## src/rtl/audio_pkg.sv

```systemverilog
`default_nettype none
// ============================================================================
// Module   : audio_pkg
// Purpose  : Shared frame type and buffer state encoding for the audio path.
// Revision : 1.0 - initial release
// ============================================================================
package audio_pkg;

    localparam int C_SAMPLE_WIDTH = 16;

    typedef struct packed {
        logic signed [C_SAMPLE_WIDTH-1:0] left;
        logic signed [C_SAMPLE_WIDTH-1:0] right;
    } audio_frame_t;

    typedef enum logic [0:0] {
        FILL = 1'b0,
        RUN  = 1'b1
    } buffer_state_t;

endpackage : audio_pkg
`default_nettype wire

```

## src/rtl/audio_fifo_ram.sv

```systemverilog
`default_nettype none
// ============================================================================
// Module   : audio_fifo_ram
// Purpose  : Frame storage, one synchronous write port, one async read port.
// Revision : 1.0 - initial release
// ============================================================================
module audio_fifo_ram
    import audio_pkg::*;
#(
    parameter int DEPTH_LOG2 = 4
) (
    input  logic                  inp_clock,
    input  logic                  inp_wr_en,
    input  logic [DEPTH_LOG2-1:0] inp_wr_addr,
    input  audio_frame_t          inp_wr_data,
    input  logic [DEPTH_LOG2-1:0] inp_rd_addr,
    output audio_frame_t          out_rd_data
);

    audio_frame_t r_mem [0:(2**DEPTH_LOG2)-1];

    always_ff @(posedge inp_clock) begin
        if (inp_wr_en) begin
            r_mem[inp_wr_addr] <= inp_wr_data;
        end
    end

    assign out_rd_data = r_mem[inp_rd_addr];

endmodule : audio_fifo_ram
`default_nettype wire

```

## src/rtl/audio_sample_buffer.sv

```systemverilog
`default_nettype none
// ============================================================================
// Module   : audio_sample_buffer
// Purpose  : Stereo frame FIFO feeding the serializer, with fill/run priming.
//            AUDIO_BUFFER_HOLD_LAST_EN: repeat last popped frame instead of
//            silence on FILL pulls and underruns.
// Revision : 1.0 - initial release
// ============================================================================
module audio_sample_buffer
    import audio_pkg::*;
#(
    parameter int SAMPLE_WIDTH = C_SAMPLE_WIDTH,
    parameter int DEPTH_LOG2   = 4,
    parameter int PRIME_LEVEL  = 4
) (
    input  logic                    inp_clock,
    input  logic                    inp_reset,
    input  logic [SAMPLE_WIDTH-1:0] inp_left,
    input  logic [SAMPLE_WIDTH-1:0] inp_right,
    input  logic                    inp_valid,
    output logic                    out_ready,
    input  logic                    inp_pull,
    output logic [SAMPLE_WIDTH-1:0] out_left,
    output logic [SAMPLE_WIDTH-1:0] out_right,
    output logic                    out_frame_valid,
    output logic [DEPTH_LOG2:0]     out_level,
    output logic                    out_underrun,
    input  logic                    inp_clear
);

    localparam logic [DEPTH_LOG2:0] C_DEPTH = {1'b1, {DEPTH_LOG2{1'b0}}};
    localparam logic [DEPTH_LOG2:0] C_PRIME = (DEPTH_LOG2+1)'(PRIME_LEVEL);

    buffer_state_t           r_state;
    buffer_state_t           w_state_next;
    logic [DEPTH_LOG2-1:0]   r_wr_ptr;
    logic [DEPTH_LOG2-1:0]   r_rd_ptr;
    logic [DEPTH_LOG2:0]     r_level;
    audio_frame_t            r_out;
    logic                    r_frame_valid;
    logic                    r_underrun;
    audio_frame_t            w_wr_frame;
    audio_frame_t            w_rd_frame;
    audio_frame_t            w_silence;
    audio_frame_t            w_frame_sel;
    logic                    w_push;
    logic                    w_pull;
    logic                    w_pop;
    logic                    w_underrun;

    assign w_wr_frame = '{left: inp_left, right: inp_right};

    audio_fifo_ram #(
        .DEPTH_LOG2 (DEPTH_LOG2)
    ) u_ram (
        .inp_clock   (inp_clock),
        .inp_wr_en   (w_push),
        .inp_wr_addr (r_wr_ptr),
        .inp_wr_data (w_wr_frame),
        .inp_rd_addr (r_rd_ptr),
        .out_rd_data (w_rd_frame)
    );

`ifdef AUDIO_BUFFER_HOLD_LAST_EN
    audio_frame_t r_last;

    always_ff @(posedge inp_clock) begin
        if (inp_reset) begin
            r_last <= '0;
        end else if (w_pop) begin
            r_last <= w_rd_frame;
        end
    end

    assign w_silence = r_last;
`else
    assign w_silence = '0;
`endif

    // State register
    always_ff @(posedge inp_clock) begin
        if (inp_reset) begin
            r_state <= FILL;
        end else begin
            r_state <= w_state_next;
        end
    end

    // Next-state logic: priming is judged on the registered level
    always_comb begin
        w_state_next = r_state;
        case (r_state)
            FILL:    if (r_level >= C_PRIME) w_state_next = RUN;
            RUN:     if (w_underrun)         w_state_next = FILL;
            default: w_state_next = FILL;
        endcase
    end

    // State-dependent control; an empty RUN pull never bypasses a same-cycle push
    always_comb begin
        w_pull      = inp_pull && !inp_reset;
        w_push      = inp_valid && !inp_reset && (r_level != C_DEPTH);
        w_pop       = w_pull && (r_state == RUN) && (r_level != '0);
        w_underrun  = w_pull && (r_state == RUN) && (r_level == '0);
        w_frame_sel = w_pop ? w_rd_frame : w_silence;
    end

    always_ff @(posedge inp_clock) begin
        if (inp_reset) begin
            r_wr_ptr      <= '0;
            r_rd_ptr      <= '0;
            r_level       <= '0;
            r_out         <= '0;
            r_frame_valid <= 1'b0;
            r_underrun    <= 1'b0;
        end else begin
            if (w_push) r_wr_ptr <= r_wr_ptr + 1'b1;
            if (w_pop)  r_rd_ptr <= r_rd_ptr + 1'b1;
            case ({w_push, w_pop})
                2'b10:   r_level <= r_level + 1'b1;
                2'b01:   r_level <= r_level - 1'b1;
                default: r_level <= r_level;
            endcase
            if (w_pull) r_out <= w_frame_sel;
            r_frame_valid <= w_pull;
            if (w_underrun) begin
                r_underrun <= 1'b1;
            end else if (inp_clear) begin
                r_underrun <= 1'b0;
            end
        end
    end

    assign out_ready       = !inp_reset && (r_level != C_DEPTH);
    assign out_left        = r_out.left;
    assign out_right       = r_out.right;
    assign out_frame_valid = r_frame_valid;
    assign out_level       = r_level;
    assign out_underrun    = r_underrun;

endmodule : audio_sample_buffer
`default_nettype wire

```

## config.mk

```make
export PLATFORM = ihp-sg13g2
export DESIGN_NAME = audio_sample_buffer
export DESIGN_NICKNAME = d
export VERILOG_FILES = /design/src/rtl/audio_pkg.sv /design/src/rtl/audio_fifo_ram.sv /design/src/rtl/audio_sample_buffer.sv
export SDC_FILE = /design/constraint.sdc
export NUM_CORES = 1
export LEC_CHECK = 0
export ABC_AREA = 1
export ABC_CLOCK_PERIOD_IN_PS = 1400
export BUFFER_PORTS_ARGS = -buffer_cell sg13g2_buf_4
export CAP_MARGIN = 40
export CORE_ASPECT_RATIO = 1.1
export CORE_MARGIN = 20
export CORE_UTILIZATION = 43
export CTS_CLUSTER_DIAMETER = 100
export CTS_CLUSTER_SIZE = 4
export DETAILED_ROUTE_END_ITERATION = 10
export HOLD_SLACK_MARGIN = 0.08
export PLACE_DENSITY = 0.68
export REMOVE_ABC_BUFFERS = 1
export SLEW_MARGIN = 10
export SYNTH_ARGS = -nofsm -noshare
export SYNTH_HDL_FRONTEND = slang
export SYNTH_SLANG_ARGS = --single-unit
```

## constraint.sdc

```tcl
create_clock -name inp_clock -period 1.4 [get_ports inp_clock]
set_input_delay 0.28 -clock inp_clock [delete_from_list [all_inputs] [get_ports inp_clock]]
set_output_delay 0.28 -clock inp_clock [all_outputs]
set_load 0.05 [all_outputs]
```

==> run metrics, run 1 <==
Metal2 wire length around 58 mm; routed length on Metal4 4.39 mm; Hold Crit Start inp_right[15]; Max-cap violations 0; hold endpoint u_ram.r_mem[0][15]; Max VDD drop between 15 and 20 mV; Synth top cells by count nand2_1, o21ai_1, dfrbpq_1, a21oi_1, inv_1; pin slew with the least headroom to its limit ~0.32 ns; max-fanout violation count 1; Netlist cell types 29; Clock Skew 0.0108 ns; Synth area leaders dfrbpq_1, o21ai_1, nand2_1; Arr. time, crit path 1.73 ns; total power 53.1 mW; Area growth, synth to finish 43.0%; Mapped Avg Cell Area roughly 17 um^2; NumNets Final 4,098; Yosys reg bits 564; initial DRC count 1,254; crit path max fanout 8; Worst R2R Path Depth 13; setup violators final 114; Critical Path End Type flip-flop; synth warn 1; Routed WL per cell 27.3 um; Clock Latency Late Sink 0.40 ns; minimum clock period 1.48 ns; initial antenna violation count 0; Min-Delay Path Class in -> reg; vias 23,600; Final Hold Fails 0; largest net degree at the start of global routing 17; Worst Slack Setup Final -0.0763 ns; clock buffer count from CTS 190; ratio of cells with drive above 1 in the final layout between 15 and 20%; post-synth top area share between 50% and 60%; dpl hpwl between 70 and 80 mm; first-pass GRT wire length 164 mm; RSZ-0062 raised after global routing yes; core area between 0.1 and 0.15 mm^2; CP Class reg -> reg; Critical R2R Capture u_ram.r_mem[1][5]; Synth area leader dfrbpq_1; Clock Pin Slew Worst Setup and Hold Paths around 0.020 ns; PD cells about 760 mW/mm^2; clock sink count approximately 560; status complete, but fails checks; clock root cell buf_16; failing checks fanout limit, setup timing; chip height a little under 400 um; share of the clock period used by the worst path 105%; Main synth FF type dfrbpq_1; worst hold path depth 3; number of port buffers 76; Pleak about 3300 nW; gpl congestion 0.493; GRT overflow 0; FF-to-FF setup slack -0.08 ns; die footprint around 0.14 mm^2; Slew Limit Fails 0; worst slack, placed -0.333 ns; Initial DRT Pass Iterations 7; DRT Wirelength 111 mm; ant diodes 0; Startpoint Class flip-flop; CTS tree built; Max clock buf depth 4; ANT nets after route 0; number of global-route vias before repair about 23,000; worst endpoint required time 1.65 ns; post-DR vias/cell 5.80; cell with the most instances after synthesis nand2_1; global-route usage over all layers 9.79%; Synth Instances 2,941; Die Width 360 um; fraction of the yosys area taken by sequential cells 56.9%; Critical R2R Launch out_level[2]; Rows 92; Top Ports between 70 and 80; Initial Util 43.6%; Metal3 wire len about 48 mm; H-tree depth 5; n_taps 0; Cell Area, Synth 0.0486 mm^2; fmax 0.677 GHz; DRC 0; Rel. slew slack 87.4%
-- kinds of logic after synthesis --
logic type	Yosys count	share of synthesized area [%]
buffers and inverters	455	8.70
DFF	564	56.9
other	1	0.0149
AOI/OAI and AO/OA	1138	22.0
and+or+nand+nor	780	12.3
xor gates and xnor gates	3	0.0897
-- stage by stage --
stage	cell area (um^2)	cells	hold slack (ns)	setup TNS [ns]	util [%]
after floorplan	49500	3230	0.256	-465.93	-
after global placement	56700	3818	0.271	-10.79	51.0
after detailed placement	56800	3821	0.279	-23.13	51.0
after CTS	66200	4032	0.0849	-0.0117	59.4
after global routing	69400	4072	0.0830	-29.37	62.4
final	69400	4072	0.151	-2.16	62.4
-- how the worst max path moves through the flow --
stage / startpoint / end / slack [ns] / depth (start not counted)
final: out_level[2] / u_ram.r_mem[1][5] / -0.08 / 13
after detailed placement: flip-flop / out_left[0] / -0.33 / 10
after CTS: out_level[3] / u_ram.r_mem[12][31] / -0.01 / 10
after global routing: out_level[3] / u_ram.r_mem[1][5] / -0.18 / 13
after floorplan: flip-flop / out_left[10] / -4.46 / 6
after global placement: inp_reset / out_level[4] / -0.10 / 12
-- worst max-delay path, cell delays in order, from the launching register on --
cell and delay, ns:
dfrbpq_1 0.18, nor2_2 0.04, nand3_1 0.07, nand3_1 0.09, buf_4 0.10, inv_4 0.04, nand2_2 0.07, nor2_2 0.12
buf_1 0.12, nand2_2 0.08, buf_4 0.11, buf_8 0.10, buf_4 0.09, o21ai_1 0.11
-- flip-flops by register name, summed over array words and instances (netlist names), named ones only --
name / count
out_left: 16
r_rd_ptr: 4
out_underrun: 1
r_wr_ptr: 4
out_frame_valid: 1
out_right: 16
u_ram.r_mem: 512
out_level: 5
r_state: 1
-- per-layer routing --
metal   vias up  global-route usage, %  part of all wire [%]
Metal5        -                      0                0.0054
Metal4        2                  0.198                   3.9
Metal3      656                   15.9                    43
Metal2    10800                   23.9                    53
Metal1    12100                      -                     -
-- power by group --
| group | switching (mW) | internal (mW) | total (mW) |
|---|---|---|---|
| combinational | 1.17 | 0.691 | 1.86 |
| sequential | 0.241 | 22.8 | 23.0 |
| clock | 7.24 | 21.0 | 28.2 |
| total | 8.65 | 44.5 | 53.1 |
-- cell usage in the layout, fill, tap and decap left out, types with 7 or more instances in the layout --
| cell | n |
|---|---|
| a221oi_1 | 65 |
| nor2_1 | 9 |
| buf_1 | 229 |
| nand2_2 | 59 |
| o21ai_1 | 646 |
| buf_8 | 109 |
| dlygate4sd3_1 | 7 |
| buf_16 | 280 |
| or3_1 | 32 |
| nor2_2 | 10 |
| nand2_1 | 650 |
| a21oi_1 | 413 |
| inv_1 | 172 |
| buf_4 | 130 |
| a21oi_2 | 14 |
| buf_2 | 87 |
| tiehi | 564 |
| dfrbpq_1 | 558 |
-- area by class of cell --
type                       count  area [um^2]
clock buffer                 203         9210
fill                        5305        41900
inverter                     181         1040
multi-input combinational   1921        16900
sequential                   564        27600
tie                          564         4090
timing repair buffer         639        10500
-- what timing repair did --
item	CTS	global route
hold endpoints to repair	8	0
hold buffers	7	0
resized for setup	16	283
pin swaps	5	29
setup buffers	1	41
setup endpoints to repair	34	444
Power figures use the tool's default switching activity.
==> run 2, diff against run 1 <==
--- a/config.mk
+++ b/config.mk
@@ -7,7 +7,7 @@
 export LEC_CHECK = 0
 export ABC_AREA = 1
 export ABC_CLOCK_PERIOD_IN_PS = 1400
-export BUFFER_PORTS_ARGS = -buffer_cell sg13g2_buf_4
+export BUFFER_PORTS_ARGS = -buffer_cell sg13g2_buf_2
 export CAP_MARGIN = 40
 export CORE_ASPECT_RATIO = 1.1
 export CORE_MARGIN = 20
==> run 2 against run 1 <==
Against the previous run:
- the run still ends with fanout limit, setup timing unresolved
- clock power barely moved
- critical path type unchanged
- sequential power barely moved
- largest power group unchanged
- sequential share of layout area rose by 0.56 points
- combinational power barely moved
- global-route usage fell by 0.11 points
- register-to-register slack barely moved
- setup slack improved by 0.014 ns
- utilization fell by 0.88 points
- maximum frequency rose by 0.94%
- largest cell class unchanged
==> run metrics, run 2 (synthesis results as in run 1) <==
dpl hpwl 76.1 mm (-1.1%); post-DR vias/cell 5.76 (-0.60%); final hold slack 0.118 ns (-0.0330 ns); Initial DRT Pass Iterations 5 (-2); most flop-heavy register u_ram.r_mem; CP Class reg -> reg; clock sink count 564 (unchanged); fmax 0.684 GHz (+0.94%); FF-to-FF setup slack -0.06 ns (about the same); Min-Delay Path Class in -> reg; share of the clock period used by the worst path 104% (-0.98 points); commonest non-fill, non-tap cells in the layout nand2_1, o21ai_1, tiehi; ant diodes 0 (unchanged); core area 0.111 mm^2 (unchanged); placed inst area 0.0568 mm^2 (about the same); Clock Latency Late Sink 0.40 ns (about the same); failing checks fanout limit, setup timing; NumNets Final 4,112 (+0.34%); Sw Ratio 16.2% (-0.13 points); number of port buffers 76 (unchanged); Max-cap violations 0 (unchanged); RSZ-0062 raised after global routing yes; Initial Util 43.6% (unchanged); Critical Path Max Stage Delay 0.18 ns (about the same); chip height 392 um (unchanged); crit path max fanout 8 (unchanged); P_sw 8.57 mW (-0.96%); Critical Path End Type flip-flop; status complete, but fails checks; internal power 44.5 mW (about the same); Clock Pin Slew Worst Setup and Hold Paths 0.02 ns (about the same); CTS tree built; GRT overflow 0 (unchanged); max FFs per register 512 (unchanged); Clock Skew 0.0151 ns (+0.00434 ns); clock power share 53.2% (about the same); pin slew with the least headroom to its limit 0.317 ns (+0.00117 ns); initial antenna violation count 0 (unchanged); setup violators final 180 (+58%); largest net degree at the start of global routing 17 (unchanged); first-pass GRT wire length 162 mm (-0.91%); sequential share of power 43.4% (about the same); slowest cell on the critical path dfrbpq_1; vias 23,500 (-0.25%); number of global-route vias before repair 23,200 (-1.0%); Area growth, synth to finish 41.0%; Routed WL per cell 26.7 um (-2.3%); post-route cell area 0.0685 mm^2 (-1.4%); Final Hold Fails 0 (unchanged); Die Width 360 um (unchanged); Arr. time, crit path 1.71 ns (-0.02 ns); Slew Limit Fails 0 (unchanged); Startpoint Class flip-flop; Rel. slew slack 87.4% (about the same); DRC 0 (unchanged); global-route usage over all layers 9.68% (-0.11 points); H-tree depth 5 (unchanged); Worst Slack Setup Final -0.0626 ns (+0.0137 ns); ratio of cells with drive above 1 in the final layout 16.8% (-0.55 points); gpl congestion 0.495 (+0.47%); minimum clock period 1.46 ns (-0.0137 ns); max-fanout violation count 1 (unchanged); PD cells 774 mW/mm^2 (+1.3%); initial DRC count 1,246 (-0.64%); combinational share of power 3.5% (about the same); n_taps 0 (unchanged); worst endpoint required time 1.65 ns (about the same); ANT nets after route 0 (unchanged); most common cell after layout, fill and taps aside nand2_1; Pleak 3290 nW (+0.66%); die footprint 0.141 mm^2 (unchanged); clock root cell buf_16; DRT Wirelength 109 mm (-1.9%); crit path cell chain nor2_2, nand3_1, nand3_1, buf_4, buf_8, nor3_2, buf_2, nand2_2, buf_16, buf_16, o21ai_1; Max VDD drop 16.9 mV (-2.5%); Max clock buf depth 4 (unchanged); clock buffer count from CTS 190 (unchanged); Top Ports 77 (unchanged); Rows 92 (unchanged)
-- run 2: changes by cell type in the layout (fill, tap and decap cells not counted), moves of 6 or more --
cell / change
buf_4: -66
a21oi_2: -10
nand2_1: +6
buf_2: +71
buf_8: +20
buf_1: +15
buf_16: -25
a21oi_1: +10
nand2_2: -6
-- run 2: path summary, 6_finish.rpt --
kind           startpoint  depth (start not counted)                 to
max          out_level[1]                         11  u_ram.r_mem[2][1]
min reg2reg   r_rd_ptr[3]                          1          flip-flop
max reg2reg  out_level[1]                         11  u_ram.r_mem[2][1]
min          inp_right[1]                          3  u_ram.r_mem[1][1]
-- run 2: power groups by stage --
stage / combinational, mW / clock, mW / sequential [mW]
CTS: 1.74 / 28.2 / 23.0
floorplan: 1.07 / 0 / 23.1
finish: 1.83 / 28.2 / 23.0
global route: 2.05 / 29.1 / 23.0
detailed placement: 1.70 / 0 / 23.1
global placement: 1.67 / 0 / 23.1
-- run 2: per-stage QoR --
step           std cells  worst slack [ns]  power [mW]  utilization, %  setup TNS, ns
3_5_place_dp        3850            -0.181        24.8            51.0         -31.00
6_report            4086           -0.0626        53.0            61.5          -3.21
3_3_place_gp        3849            -0.173        24.8            51.0         -17.65
2_1_floorplan       3230             -4.46        24.2               -        -465.93
5_1_grt             4086            -0.123        54.2            61.5         -20.07
4_1_cts             4059          -0.00150        53.0            59.4       -0.00253
-- run 2: worst max-delay path: cells and delay by family (launching register included) --
kind / cells / cell delay [ns]
buf+inv: 5 / 0.57
flops: 1 / 0.18
compound gates: 1 / 0.10
simple gates: 5 / 0.46
-- run 2: per-layer routing --
metal	GRT usage [%]	routed length (um)	part of all wire [%]	up-vias
Metal3	15.8	47700	44	617
Metal5	0	21	0.019	-
Metal4	0.267	4230	3.9	4
Metal1	-	-	-	12100
Metal2	23.4	57000	52	10800
-- run 2: final cells by class --
type | instances | area, um^2
clock buffer | 203 | 9210
fill | 5413 | 42900
inverter | 181 | 1030
multi-input combinational | 1921 | 16900
sequential | 564 | 27600
tie | 564 | 4090
timing repair buffer | 653 | 9630
-- run 2: repair_timing --
action / 4_1_cts / 5_1_grt
setup buffers: 0 / 28
pin swaps: 1 / 15
hold buffers: 6 / 0
endpoints found under the hold margin: 9 / 0
endpoints found under the setup margin: 20 / 349
resized for setup: 8 / 212
